<file path="src/rtl/button_conditioner.sv">
// -----------------------------------------------------------------------------
// button_conditioner
//
// Turns the three raw, active-low board push buttons into clean, single-cycle,
// active-high command pulses for the game controller. Each pin is
// synchronised, inverted to pressed = 1, and debounced. The logic buttons emit
// a pulse on an accepted press, provided the other logic button is not held.
// The activity button is timed by a small FSM. A short press yields `activity`
// on release. A long hold yields `activity_reset` once, and nothing on release.
//
// Parameters
//   DEBOUNCE_CYCLES   : consecutive disagreeing cycles needed to accept a level
//   LONG_PRESS_CYCLES : debounced hold time that turns a press into a reset
//
// Ports
//   CLOCK_50        in  : sole clock
//   reset           in  : asynchronous, active-high
//   logic_0_button  in  : raw pin, low = pressed, asynchronous to CLOCK_50
//   logic_1_button  in  : raw pin, low = pressed
//   activity_button in  : raw pin, low = pressed
//   logic0          out : one-cycle pulse on an accepted logic-0 press
//   logic1          out : one-cycle pulse on an accepted logic-1 press
//   activity        out : one-cycle pulse on release after a short press
//   activity_reset  out : one-cycle pulse when a hold reaches LONG_PRESS_CYCLES
//   held[2:0]       out : debounced pressed levels {activity, logic1, logic0}
// -----------------------------------------------------------------------------
module button_conditioner #(
  parameter int DEBOUNCE_CYCLES   = 1000000,
  parameter int LONG_PRESS_CYCLES = 100000000
) (
  input  logic       CLOCK_50,
  input  logic       reset,
  input  logic       logic_0_button,
  input  logic       logic_1_button,
  input  logic       activity_button,
  output logic       logic0,
  output logic       logic1,
  output logic       activity,
  output logic       activity_reset,
  output logic [2:0] held
);

  localparam int DCW = $clog2(DEBOUNCE_CYCLES + 1);
  localparam int HCW = $clog2(LONG_PRESS_CYCLES + 1);

  localparam logic [DCW-1:0] DEB_MAX   = DCW'(DEBOUNCE_CYCLES);
  localparam logic [HCW-1:0] HOLD_MAX  = HCW'(LONG_PRESS_CYCLES);
  localparam logic [HCW-1:0] HOLD_LAST = HCW'(LONG_PRESS_CYCLES - 1);

  // Bit positions inside the per-button vectors.
  localparam int BTN_L0  = 0;
  localparam int BTN_L1  = 1;
  localparam int BTN_ACT = 2;

  // Activity FSM encoding.
  localparam logic [1:0] ST_IDLE = 2'd0;
  localparam logic [1:0] ST_HOLD = 2'd1;
  localparam logic [1:0] ST_LONG = 2'd2;

  // ---------------------------------------------------------------------------
  // State
  // ---------------------------------------------------------------------------
  logic [2:0]           raw_n;
  logic [2:0]           pressed;

  logic [2:0]           sync1_q,      sync1_d;
  logic [2:0]           sync2_q,      sync2_d;
  logic [2:0]           stable_q,     stable_d;
  logic [2:0]           stable_dly_q, stable_dly_d;
  logic [2:0]           armed_q,      armed_d;
  logic [2:0][DCW-1:0]  deb_cnt_q,    deb_cnt_d;

  logic [2:0]           rise;
  logic                 act_fall;

  logic [1:0]           state_q,      state_d;
  logic [HCW-1:0]       hold_cnt_q,   hold_cnt_d;

  logic                 logic0_q,         logic0_d;
  logic                 logic1_q,         logic1_d;
  logic                 activity_q,       activity_d;
  logic                 activity_reset_q, activity_reset_d;

  assign raw_n = {activity_button, logic_1_button, logic_0_button};

  // The synchroniser holds the raw (active-low) level. Inversion happens on
  // its output. A cleared synchroniser therefore reads as "pressed". That is
  // harmless because arming also requires a released synchronised level.
  assign pressed = ~sync2_q;

  // ---------------------------------------------------------------------------
  // Synchroniser, debouncer and arming
  // ---------------------------------------------------------------------------
  always_comb begin
    sync1_d   = raw_n;
    sync2_d   = sync1_q;
    stable_d  = stable_q;
    deb_cnt_d = deb_cnt_q;
    armed_d   = armed_q;

    for (int i = 0; i < 3; i++) begin
      // Any cycle that agrees with the accepted level restarts the count. A
      // level is accepted only after the count has sat at DEB_MAX with the
      // disagreement still present. Glitches shorter than that are dropped.
      if (pressed[i] == stable_q[i]) begin
        deb_cnt_d[i] = '0;
      end else if (deb_cnt_q[i] == DEB_MAX) begin
        stable_d[i]  = pressed[i];
        deb_cnt_d[i] = '0;
      end else begin
        deb_cnt_d[i] = deb_cnt_q[i] + 1'b1;
      end

      // A button arms only once it is seen released, both debounced and at
      // the synchroniser. A button held through reset stays disarmed until
      // it is let go.
      armed_d[i] = armed_q[i] | (~stable_q[i] & ~pressed[i]);
    end
  end

  // ---------------------------------------------------------------------------
  // Edge detection and logic-button pulses
  // ---------------------------------------------------------------------------
  always_comb begin
    stable_dly_d = stable_q;

    rise     = stable_q & ~stable_dly_q & armed_q;
    act_fall = ~stable_q[BTN_ACT] & stable_dly_q[BTN_ACT];

    // Checking the other button's level also suppresses same-cycle presses.
    // Both levels are already 1 when the rising edges are seen.
    logic0_d = rise[BTN_L0] & ~stable_q[BTN_L1];
    logic1_d = rise[BTN_L1] & ~stable_q[BTN_L0];
  end

  // ---------------------------------------------------------------------------
  // Activity FSM: short press -> activity on release, long hold -> reset
  // ---------------------------------------------------------------------------
  always_comb begin
    state_d          = state_q;
    hold_cnt_d       = hold_cnt_q;
    activity_d       = 1'b0;
    activity_reset_d = 1'b0;

    case (state_q)
      ST_IDLE: begin
        if (rise[BTN_ACT]) begin
          state_d    = ST_HOLD;
          hold_cnt_d = '0;
        end
      end

      ST_HOLD: begin
        // Saturating count, never wraps even if the hold lasts forever.
        if (hold_cnt_q != HOLD_MAX) begin
          hold_cnt_d = hold_cnt_q + 1'b1;
        end
        // The threshold is tested ahead of the release, so a release seen on
        // the very cycle the count reaches the limit still counts as long.
        if (hold_cnt_q == HOLD_LAST) begin
          activity_reset_d = 1'b1;
          state_d          = ST_LONG;
        end else if (act_fall) begin
          activity_d = 1'b1;
          state_d    = ST_IDLE;
        end
      end

      ST_LONG: begin
        if (act_fall) begin
          state_d = ST_IDLE;
        end
      end

      default: begin
        state_d = ST_IDLE;
      end
    endcase
  end

  // ---------------------------------------------------------------------------
  // Registers
  // ---------------------------------------------------------------------------
  always_ff @(posedge CLOCK_50 or posedge reset) begin
    if (reset) begin
      sync1_q          <= '0;
      sync2_q          <= '0;
      stable_q         <= '0;
      stable_dly_q     <= '0;
      armed_q          <= '0;
      deb_cnt_q        <= '0;
      state_q          <= ST_IDLE;
      hold_cnt_q       <= '0;
      logic0_q         <= 1'b0;
      logic1_q         <= 1'b0;
      activity_q       <= 1'b0;
      activity_reset_q <= 1'b0;
    end else begin
      sync1_q          <= sync1_d;
      sync2_q          <= sync2_d;
      stable_q         <= stable_d;
      stable_dly_q     <= stable_dly_d;
      armed_q          <= armed_d;
      deb_cnt_q        <= deb_cnt_d;
      state_q          <= state_d;
      hold_cnt_q       <= hold_cnt_d;
      logic0_q         <= logic0_d;
      logic1_q         <= logic1_d;
      activity_q       <= activity_d;
      activity_reset_q <= activity_reset_d;
    end
  end

  assign logic0         = logic0_q;
  assign logic1         = logic1_q;
  assign activity       = activity_q;
  assign activity_reset = activity_reset_q;
  assign held           = stable_q;

endmodule
</file>
<file path="config.mk">
export PLATFORM = asap7
export DESIGN_NAME = button_conditioner
export DESIGN_NICKNAME = d
export VERILOG_FILES = /design/src/rtl/button_conditioner.sv
export SDC_FILE = /design/constraint.sdc
export NUM_CORES = 1
export LEC_CHECK = 0
export BUFFER_PORTS_ARGS = -buffer_cell BUFx2_ASAP7_75t_R
export CAP_MARGIN = 20
export CORE_MARGIN = 1
export CORE_UTILIZATION = 55
export CORNER = WC
export DETAILED_ROUTE_END_ITERATION = 6
export PLACE_DENSITY = 0.8
export SYNTH_ARGS = -nofsm -noshare
export SYNTH_HDL_FRONTEND = slang
export SYNTH_SLANG_ARGS = --single-unit
</file>
<file path="constraint.sdc">
# times in ps, capacitances in fF
create_clock -name CLOCK_50 -period 790 [get_ports CLOCK_50]
set_input_delay 79 -clock CLOCK_50 [delete_from_list [all_inputs] [get_ports CLOCK_50]]
set_output_delay 79 -clock CLOCK_50 [all_outputs]
set_load 2 [all_outputs]
</file>
After elaboration in Yosys (flattened, before gate mapping):

Cells that the tools add are included.

* bits in registers: 108
* input bits: 5
* output and inout bits: 7
* logic and storage cells: 78

* add/subtract/negate cells: 4
* equal/unequal tests: 12
* mux-type cells: 18
* bitwise logic cells: 22
* reduce and logical (&&, ||, !) cells: 6

Operators by type and width (number)
* $mux W20: 6
* $add A20 B1 Y20 const B: 3
* $eq A20 B20 Y1 const B: 3
* $mux W27: 2
* $pmux W27 S2: 1
* $add A27 B1 Y27 const B: 1
* $eq A27 B27 Y1 const B: 1
* $ne A27 B27 Y1 const B: 1
* $not A1 Y1: 9
* $and A1 B1 Y1: 6
* $and A3 B3 Y3: 2
* $mux W2: 3
* $not A3 Y3: 2
* $pmux W2 S3: 1
* $reduce_and A2 Y1: 3
* $mux W1: 5
* $ne A2 B2 Y1 const B: 2
* $eq A1 B1 Y1: 3
* $or A1 B1 Y1: 3
* $reduce_and A3 Y1: 1
* $eq A2 B1 Y1 const B: 1
* $eq A2 B2 Y1 const B: 1
* $logic_not A2 Y1: 1
* $reduce_bool A2 Y1: 1

Longest topological paths before layout:

Gate-level depths: netlist (run 1).

* depth after elaboration: 5
* gate-level depth with buffers: 8
* gate-level depth less buffers: 6

Worst setup path before layout (run 1):

No wires, ideal clock.

* kind: reg-to-reg
* start: register hold_cnt_q[1]
* end: register hold_cnt_q[20]
* library setup time: 33.0 ps
* arrival time: 546.4 ps
* path slack: 210.6 ps
* stages on the path, launching flop included: 9
* buffers on the path: 2
* period minus slack after synthesis: 579.4 ps
* path through: DFFASRHQNx1 OR4x2 OR5x2 OR4x2 BUFx6f OR3x1 NAND2x1 OA211x2 BUFx3

* cells in the longest elaborated chain, start to end: 3

RTL lines
* start: declaration: line 77 `logic [HCW-1:0] hold_cnt_q, hold_cnt_d;`
* start signal: assignment: line 206 `hold_cnt_q <= hold_cnt_d;`
* $add A27 B1 Y27 / $ne A27 B27 Y1 (equally long branches): line 156, 155
* $mux W27 / $ne A2 B2 Y1 (equally long branches)
* $pmux W27 S2 / $reduce_and A3 Y1 (equally long branches)

Several ways; a longest one is shown, not always the timed one. The select of a mux whose other input is x is not followed.
A chain may end at the register's enable or synchronous reset.

Worst setup path in the final report (run 1):

* start: register hold_cnt_q[1]
* end: register hold_cnt_q[23]

Same word-level chain as after synthesis.

==> flow_metrics.env, run 1 <==
export IMPL_drive_gt1_share_pct=19.2
export IMPL_htree_levels=3
export IMPL_yosysTopAreaCell="DFFASRHQNx1"
export IMPL_yosys_warnings=1
export IMPL_vdd_drop_max_mv=0.879
export IMPL_cts_buffers=9
export IMPL_num_antenna_cells=0
export IMPL_clock_latency_ps=100
export IMPL_max_stage_delay_ps=128
export IMPL_synth_seq_area_share_pct=53.4
export IMPL_rsz0062_at_grt="no"
export IMPL_gr_usage_all_layers_pct=8.02
export IMPL_yosys_top_cells_area="DFFASRHQNx1 53%, AND3x1 7.2%, NAND2x1 5.0%, OR3x1 4.9%, OAI21x1 3.3%"
export IMPL_gp_congestion=0.521
export IMPL_setup_tns_ps=0
export IMPL_num_fill_cells=671
export IMPL_die_height_um=13.8
export IMPL_yosysMostFrequentCell="DFFASRHQNx1"
export IMPL_hold_violations=0
export IMPL_skew_ps=8.30
export IMPL_layout_min_cycle_time_ps=634
export IMPL_critical_path_top_delay_family="simple AND/OR/NAND/NOR gates"
export IMPL_core_um2=137
export IMPL_ios=12
export IMPL_crit_path_cell_trace="OR4x2, OR5x2, OR4x2, OR4x2, XOR2x2, AND2x2"
export IMPL_clock_path_buffers=2
export IMPL_ys_flop_type="DFFASRHQNx1"
export IMPL_synth_seq_cells=108
export IMPL_arrival_ps=706
export IMPL_grt_pass1_vias=4667
export IMPL_cp_end_kind="flip-flop"
export IMPL_dieArea_um2=191
export IMPL_setup_violations=0
export IMPL_layout_nets=626
export IMPL_period_share_pct=80.2
export IMPL_wl_per_cell_um=1.70
export IMPL_synth_top_cell_area_share_pct=53.4
export IMPL_status="complete, no violations"
export IMPL_fp_row_count=43
export IMPL_wl_um=1210
export IMPL_ys_types=32
export IMPL_cp_buffers_inverters=0
export IMPL_cpMaxStageDelayCell="DFFASRHQNx1"
export IMPL_power_density_nw_per_um2=1770
export IMPL_dp_hpwl_um=859
export IMPL_cts_root_buffer="BUFx4"
export IMPL_cts_setup_buffers=0
export IMPL_viasPerCell=6.95
export IMPL_worst_slew_pin_slew_ps=256
export IMPL_required_ps=862
export IMPL_wl_m2_um=456
export IMPL_leakage_uw=0.817
export IMPL_maxCapViolCount=0
export IMPL_clk_pin_slew_ps=49
export IMPL_cts_hold_buf=6
export IMPL_netlist_instances=496
export IMPL_p_total_uw=152
export IMPL_slew_headroom_pct=20.0
export IMPL_ctsResizeCount=0
export IMPL_syn_cell_area_um2=76.7
export IMPL_vias=4948
export IMPL_m3_length_um=645
export IMPL_area_growth_pct=12.6
export IMPL_antenna_left=0
export IMPL_cts_tree="done"
export IMPL_clock_sinks=108
export IMPL_numPortBuffers=11
export IMPL_hold_class="input port to flip-flop"
export IMPL_crit_type="flip-flop to flip-flop"
export IMPL_start_kind="flip-flop"
export IMPL_fmax_ghz=1.58
export IMPL_grt_pass1_wl_um=2070
export IMPL_grt_max_degree=75
export IMPL_drcViolationCount=0
export IMPL_initialDrtViolationCount=170
export IMPL_grt_overflow=0
export IMPL_drv_slew=0
export IMPL_m4WireLength_um=85
export IMPL_crit_top_cell="OR4x2"
export IMPL_avgSynthCellArea_um2=0.155
export IMPL_first_pass_iters=3
export IMPL_start_util_pct=56.1
export IMPL_async_reset_ff_share_pct=100
export IMPL_die_w_um=13.8
export IMPL_cp_max_fo=12
export IMPL_ys_top_cells_by_count="108 x DFFASRHQNx1, 63 x AND3x1, 46 x INVx1"
-- metrics by stage --
stage	cell area, um2	setup WS, ps	util (%)	cells	hold slack (ps)
after global routing	86.3	149	63.2	712	15.9
after CTS	86.3	162	63.2	712	20.0
after floorplan	81.4	203	-	603	60.1
after detailed placement	83.8	172	61.3	690	68.3
final	86.3	156	63.2	712	23.3
after global placement	83.8	177	61.3	690	67.3
-- path summary, 6_finish.rpt --
path | from | endpoint | slack [ps] | cells after the start
worst max-delay path | hold_cnt_q[1] | hold_cnt_q[23] | 156 | 6
worst max register to register | hold_cnt_q[1] | hold_cnt_q[23] | 156 | 6
worst min-delay path | activity_button | sync1_q[2] | 23 | 3
worst min register to register | sync1_q[2] | sync2_q[2] | 63 | 1
min in group asynchronous | reset | deb_cnt_q[3] | 33 | 2
max in group asynchronous | reset | hold_cnt_q[21] | 554 | 3
-- area by class of cell --
type                            instances  area [um2]  area share (%)
Multi-Input combinational cell        329        32.6            37.8
Clock buffer                            9       0.919            1.06
Sequential cell                       108        40.9            47.4
Tie cell                              108        4.72            5.47
Timing Repair Buffer                   19        1.40            1.62
Clock inverter                          7        1.14            1.32
Inverter                               46        2.06            2.38
Tap cell                               86        2.51            2.91
-- flip-flops by register name, indices dropped and copies added (netlist names) --
signal and count:
hold_cnt_q 27, logic0 1, sync2_q 3, logic1 1, activity 1, held 3
deb_cnt_q 60, stable_dly_q 3, sync1_q 3, activity_reset 1, state_q 2, armed_q 3
-- per-layer routing --
layer / part of all wire (%) / track usage [%]
M2: 38 / 18.2
M3: 53 / 17.2
M4: 7.0 / 1.67
M5: 1.7 / 2.22
M6: 0 / 0
M7: 0 / 0
-- cell families (layout without fill, tap and decap cells) --
family                 after synthesis  count (layout)  share of synthesized area [%]
flip-flops                         108             108                           53.4
buffers and inverters               58              81                           3.99
other                                1             108                         0.0570
AND/OR/NAND/NOR                    265             265                           32.0
AO/OA/AOI/OAI                       46              46                           6.81
XOR/XNOR                            18              18                           3.78
-- cells in the final DEF, fill, tap and decap left out, drive strengths merged, types with 2 or more instances in the layout --
master	netlist	routed
INV	46	51
AND4	18	18
NAND3	3	3
AND5	7	7
AND2	23	23
AO21	6	6
NOR2	12	12
OA21	7	7
AO221	2	2
OR5	6	6
OAI21	22	22
NAND2	44	44
XOR2	12	12
BUF	12	28
DFFASRHQN	108	108
OR2	26	26
OA211	2	2
AOI21	6	6
XNOR2	6	6
CKINVDC	0	2
AND3	63	63
OR4	20	20
TIEHI	1	108
OR3	43	43
-- worst min-delay path, stage by stage --
cell,delay (ps)
BUFx2,23
BUFx2,26
BUFx2,26
-- where the power goes --
part / total [uW] / internal, uW / switching (uW)
clock: 66.1 / 21.0 / 45.1
sequential: 75.1 / 73.2 / 1.64
combinational: 11.2 / 3.11 / 7.53
Power figures use the tool's default switching activity.
==> inputs of run 2 (changes only) <==
==> constraint.sdc (replaced) <==
# times in ps, capacitances in fF
create_clock -name CLOCK_50 -period 595 [get_ports CLOCK_50]
set_input_delay 59.5 -clock CLOCK_50 [delete_from_list [all_inputs] [get_ports CLOCK_50]]
set_output_delay 59.5 -clock CLOCK_50 [all_outputs]
set_load 2 [all_outputs]
==> run 2 against run 1 <==
Critical path depth unchanged; via count up 2.9%; register-to-register slack worse by 140 ps; flip-flop and latch count unchanged; sequential power up 32%; non-clock buffer count up 18; count of clock-buffer cells in the layout up 2; fmax up 9.5%; clock skew about the same; largest cell class unchanged; largest power group unchanged; highest routed layer unchanged.
==> flow_metrics.env, run 2 (synthesis gave the netlist of run 1 again) <==
export IMPL_htree_levels=3
export IMPL_wl_m2_um=450
export IMPL_crit_type="flip-flop to flip-flop"
export IMPL_grt_pass1_wl_um=2070
export IMPL_clock_latency_ps=101
export IMPL_fmax_ghz=1.73
export IMPL_placed_area_um2=85.0
export IMPL_sw_frac_of_total_pct=33.9
export IMPL_rrSetupSlack_ps=16
export IMPL_start_kind="flip-flop"
export IMPL_hold_violations=0
export IMPL_arrival_ps=652
export IMPL_slew_headroom_pct=16.5
export IMPL_m3_length_um=663
export IMPL_dieArea_um2=191
export IMPL_grt_pass1_vias=4574
export IMPL_area_growth_pct=14.2
export IMPL_final_cell_mix="108 x DFFASRHQNx1, 108 x TIEHIx1, 63 x AND3x1"
export IMPL_cts_tree="done"
export IMPL_wl_um=1230
export IMPL_largest_reg_flops=60
export IMPL_status="complete, no violations"
export IMPL_layout_nets=644
export IMPL_ios=12
export IMPL_clock_power_share_pct=43.9
export IMPL_power_density_nw_per_um2=2340
export IMPL_viasPerCell=6.97
export IMPL_seq_power_share_pct=48.3
export IMPL_dp_hpwl_um=866
export IMPL_die_height_um=13.8
export IMPL_core_um2=137
export IMPL_cts_root_buffer="BUFx4"
export IMPL_clk_pin_slew_ps=49
export IMPL_gr_usage_all_layers_pct=8.13
export IMPL_clock_sinks=108
export IMPL_pwr_share_comb_pct=7.8
export IMPL_vdd_drop_max_mv=1.15
export IMPL_crit_top_cell="OR4x2"
export IMPL_maxCapViolCount=0
export IMPL_m2_usage_pct=17.9
export IMPL_ctsResizeCount=0
export IMPL_busiest_layer="M2"
export IMPL_setup_tns_ps=0
export IMPL_drive_gt1_share_pct=21.4
export IMPL_leakage_uw=0.845
export IMPL_timing_rr_end="hold_cnt_q[23]"
export IMPL_antenna_left=0
export IMPL_worst_slew_pin_slew_ps=267
export IMPL_required_ps=668
export IMPL_gp_congestion=0.534
export IMPL_period_share_pct=97.3
export IMPL_numPortBuffers=11
export IMPL_num_fill_cells=706
export IMPL_rr_worst_depth=6
export IMPL_p_int_uw=135
export IMPL_cp_buffers_inverters=0
export IMPL_m4WireLength_um=96
export IMPL_drv_slew=0
export IMPL_die_w_um=13.8
export IMPL_cp_max_fo=12
export IMPL_num_antenna_cells=0
export IMPL_use_m3_pct=17.5
export IMPL_first_pass_iters=3
export IMPL_initialDrtViolationCount=144
export IMPL_cts_buffers=9
export IMPL_critical_path_top_delay_family="simple AND/OR/NAND/NOR gates"
export IMPL_fin_area_um2=87.6
export IMPL_rsz0062_at_grt="no"
export IMPL_top_register="deb_cnt_q"
export IMPL_switching_power_uw=69.6
export IMPL_vias=5090
export IMPL_crit_path_cell_trace="OR4x2, OR5x2, OR4x2, OR4x2, XOR2x2, AND2x2"
export IMPL_cts_setup_buffers=0
export IMPL_cpMaxStageDelayCell="OR4x2"
export IMPL_clock_path_buffers=2
export IMPL_max_stage_delay_ps=102
export IMPL_cp_end_kind="flip-flop"
export IMPL_r2r_start="hold_cnt_q[2]"
export IMPL_grt_max_degree=77
export IMPL_setup_violations=0
export IMPL_skew_ps=8.35
export IMPL_start_util_pct=56.1
export IMPL_drcViolationCount=0
export IMPL_layout_min_cycle_time_ps=579
export IMPL_use_m4_pct=2.74
export IMPL_reg_top3="deb_cnt_q (60), hold_cnt_q (27)"
export IMPL_wl_per_cell_um=1.68
export IMPL_fp_row_count=43
export IMPL_grt_overflow=0
export IMPL_hold_class="input port to async pin"
[run 2: worst max path at each step]
stage,startpoint,slack [ps],to,depth (start not counted)
6_report,hold_cnt_q[2],16,hold_cnt_q[23],6
5_1_grt,hold_cnt_q[3],4,hold_cnt_q[23],6
3_3_place_gp,hold_cnt_q[3],32,hold_cnt_q[23],6
2_1_floorplan,hold_cnt_q[1],16,hold_cnt_q[20],8
4_1_cts,hold_cnt_q[3],18,hold_cnt_q[23],6
3_5_place_dp,hold_cnt_q[3],26,hold_cnt_q[23],6
[run 2: through the flow]
step / setup WS, ps / instances / utilization, % / hold WS (ps) / total power [uW]
final: 16.2 / 730 / 64.1 / 14.8 / 205
after global routing: 4.50 / 730 / 64.1 / 12.3 / 212
after CTS: 17.9 / 727 / 63.9 / 0.495 / 206
after detailed placement: 25.6 / 705 / 62.2 / 66.4 / 117
after global placement: 31.5 / 705 / 62.2 / 66.3 / 117
after floorplan: 15.6 / 603 / - / 40.6 / 115
[run 2: timing repair]
| item | in CTS | in global routing |
|---|---|---|
| hold buffers | 6 | 3 |
| endpoints found under the hold margin | 3 | 3 |
| setup endpoints to repair | 0 | 0 |
[run 2: power groups by stage]
stage               clock (uW)  sequential, uW  combinational, uW
detailed placement           0             103               15.0
floorplan                    0             103               12.4
global route              95.5            99.3               17.1
finish                    90.1            99.1               16.0
global placement             0             102               14.8
CTS                       91.3            99.2               15.5
[run 2: layer usage]
metal,share of wire (%),up-vias
M1,-,1885
M2,37,2897
M3,54,287
M4,7.8,21
M5,1.2,0
M6,0,0
M7,0,-
[run 2: final cells by class]
class	instances	area, um2	area share, %
multi-input combinational	329	32.6	37.3
clock inverter	5	0.729	0.833
clock buffer	11	1.20	1.37
inverter	46	2.06	2.35
timing repair buffer	37	2.77	3.16
tap	86	2.51	2.86
tie	108	4.72	5.40
sequential	108	40.9	46.8
==> inputs of run 3 (changes only) <==
--- a/config.mk
+++ b/config.mk
@@ -7,10 +7,12 @@
 export LEC_CHECK = 0
 export BUFFER_PORTS_ARGS = -buffer_cell BUFx2_ASAP7_75t_R
 export CAP_MARGIN = 20
+export CORE_ASPECT_RATIO = 1.75
 export CORE_MARGIN = 1
 export CORE_UTILIZATION = 55
 export CORNER = WC
 export DETAILED_ROUTE_END_ITERATION = 6
+export GPL_ROUTABILITY_DRIVEN = 1
 export PLACE_DENSITY = 0.8
 export SYNTH_ARGS = -nofsm -noshare
 export SYNTH_HDL_FRONTEND = slang
==> constraint.sdc (replaced) <==
# times in ps, capacitances in fF
create_clock -name CLOCK_50 -period 700 [get_ports CLOCK_50]
set_input_delay 70 -clock CLOCK_50 [delete_from_list [all_inputs] [get_ports CLOCK_50]]
set_output_delay 70 -clock CLOCK_50 [all_outputs]
set_load 2 [all_outputs]
==> run 3 against run 2 <==
Combinational power shrank 21%; sequential share of layout area grew 0.23 points; sequential power shrank 14%; final area shrank 0.50%; hold slack lost 6.5 ps; setup slack gained 51 ps; register-to-register slack gained 51 ps; total power shrank 15%; core utilization shrank 0.14 points; global-route usage shrank 0.090 points; largest cell class unchanged; non-clock buffer count shrank 17.
==> flow_metrics.env, run 3 (synthesis gave the netlist of run 1 again) <==
export IMPL_status="complete, no violations"
export IMPL_vdd_drop_max_mv=1.19
export IMPL_vias=4944
export IMPL_clock_power_share_pct=44.1
export IMPL_switching_power_uw=59.1
export IMPL_critical_path_depth=6
export IMPL_ios=12
export IMPL_arrival_ps=703
export IMPL_gp_congestion=0.540
export IMPL_cts_tree="done"
export IMPL_slew_headroom_pct=37.8
export IMPL_viasPerCell=6.67
export IMPL_crit_path_end="hold_cnt_q[23]"
export IMPL_cp_end_kind="flip-flop"
export IMPL_dp_hpwl_um=878
export IMPL_crit_type="flip-flop to flip-flop"
export IMPL_p_int_uw=114
export IMPL_r2r_start="hold_cnt_q[0]"
export IMPL_initialDrtViolationCount=112
export IMPL_clk_pin_slew_ps=47
export IMPL_leakage_uw=0.822
export IMPL_clock_sinks=108
export IMPL_layout_nets=627
export IMPL_drive_gt1_share_pct=19.3
export IMPL_cp_max_fo=12
export IMPL_layout_min_cycle_time_ps=633
export IMPL_hold_violations=0
export IMPL_cp_buffers_inverters=0
export IMPL_cts_root_buffer="BUFx4"
export IMPL_core_um2=136
export IMPL_final_cells=741
export IMPL_start_kind="flip-flop"
export IMPL_hold_class="input port to async pin"
export IMPL_dieArea_um2=192
export IMPL_antenna_left=0
export IMPL_htree_levels=3
export IMPL_rr_worst_depth=6
export IMPL_drcViolationCount=0
export IMPL_fin_util_pct=63.9
export IMPL_grt_overflow=0
export IMPL_numPortBuffers=11
export IMPL_first_pass_iters=4
export IMPL_rrSetupSlack_ps=67
export IMPL_cts_buffers=9
export IMPL_grt_pass1_wl_um=2080
export IMPL_post_place_cells=719
export IMPL_grt_pass1_vias=4753
export IMPL_setup_tns_ps=0
export IMPL_max_stage_delay_ps=129
export IMPL_clock_latency_ps=100
export IMPL_grt_max_degree=56
export IMPL_fp_row_count=57
export IMPL_start_util_pct=56.3
export IMPL_die_height_um=17.6
export IMPL_timing_rr_end="hold_cnt_q[23]"
export IMPL_skew_ps=10.7
export IMPL_crit_path_cell_trace="OR4x2, OR5x2, OR4x2, OR4x2, XOR2x2, AND2x2"
export IMPL_p_total_uw=174
export IMPL_period_share_pct=90.4
export IMPL_maxCapViolCount=0
export IMPL_ctsResizeCount=0
export IMPL_clock_path_buffers=2
export IMPL_fmax_ghz=1.58
export IMPL_cp_startpoint="hold_cnt_q[0]"
export IMPL_setup_violations=0
export IMPL_worst_slew_pin_slew_ps=199
export IMPL_die_w_um=10.9
export IMPL_drv_slew=0
export IMPL_area_growth_pct=13.6
export IMPL_required_ps=770
export IMPL_wl_um=1210
export IMPL_largest_reg_flops=60
export IMPL_crit_top_cell="OR4x2"
export IMPL_reg_top3="deb_cnt_q (60), hold_cnt_q (27)"
export IMPL_final_cell_mix="108 x DFFASRHQNx1, 108 x TIEHIx1, 63 x AND3x1"
export IMPL_top_register="deb_cnt_q"
export IMPL_pwr_share_comb_pct=7.2
export IMPL_wl_per_cell_um=1.64
export IMPL_critical_path_top_delay_family="simple AND/OR/NAND/NOR gates"
export IMPL_cpMaxStageDelayCell="DFFASRHQNx1"
export IMPL_rsz0062_at_grt="no"
export IMPL_power_density_nw_per_um2=2000
export IMPL_seq_power_share_pct=48.7
export IMPL_gr_usage_all_layers_pct=8.04
export IMPL_num_antenna_cells=0
export IMPL_sw_frac_of_total_pct=33.9
## run 3: cell types whose count changed in the layout (fill, tap and decap cells not counted), sizes merged
cell | previous run | this run
BUF | 48 | 31
## run 3: final cells by class
cell class	count	area (um2)
repair buffers	20	1.50
fillers	716	49.2
clock inverters	5	0.744
clock buffers	11	1.20
tie cells	108	4.72
flip-flops and latches	108	40.9
multi-input cells	329	32.6
inverters	46	2.06
well taps	114	3.32
## run 3: power by group through the flow
stage | sequential, uW | combinational (uW) | clock, uW
after floorplan | 87.4 | 10.7 | 0
after detailed placement | 87.6 | 12.0 | 0
after CTS | 84.7 | 12.5 | 77.7
final | 84.8 | 12.6 | 76.7
after global routing | 84.9 | 13.5 | 81.2
after global placement | 87.5 | 11.9 | 0
## run 3: what timing repair did
| action | CTS | global route |
|---|---|---|
| hold endpoints to repair | 3 | 0 |
| endpoints found under the setup margin | 0 | 0 |
| setup buffers | 0 | 0 |
| hold buffers | 6 | 0 |
## run 3: worst min-delay path by stage
stage | cells after the start | from | slack (ps) | to
2_1_floorplan | 0 | logic_0_button | 51 | sync1_q[0]
3_3_place_gp | 1 | sync1_q[2] | 68 | sync2_q[2]
3_5_place_dp | 1 | sync1_q[2] | 69 | sync2_q[2]
4_1_cts | 2 | reset | 12 | hold_cnt_q[5]
5_1_grt | 2 | reset | 9 | hold_cnt_q[5]
6_report | 2 | reset | 8 | hold_cnt_q[5]
## run 3: worst register-to-register path: stages (launching register included)
cell,delay (ps)
DFFASRHQNx1,129
OR4x2,91
OR5x2,107
OR4x2,108
OR4x2,89
XOR2x2,55
AND2x2,28
## run 3: metrics by stage
stage,hold slack [ps],area [um2],setup slack (ps)
global route,8.81,87.1,54.8
floorplan,51.1,81.4,121
CTS,11.7,87.1,69.6
finish,8.34,87.1,67.1
global placement,67.6,84.7,87.5
detailed placement,69.0,84.7,78.0
## run 3: layer usage
layer	share of wire, %	track usage, %	routed length [um]
M2	34	16.0	411
M3	59	19.3	714
M4	5.6	1.38	68
M5	1.6	2.13	20
M6	0	0	0
M7	0	0	0
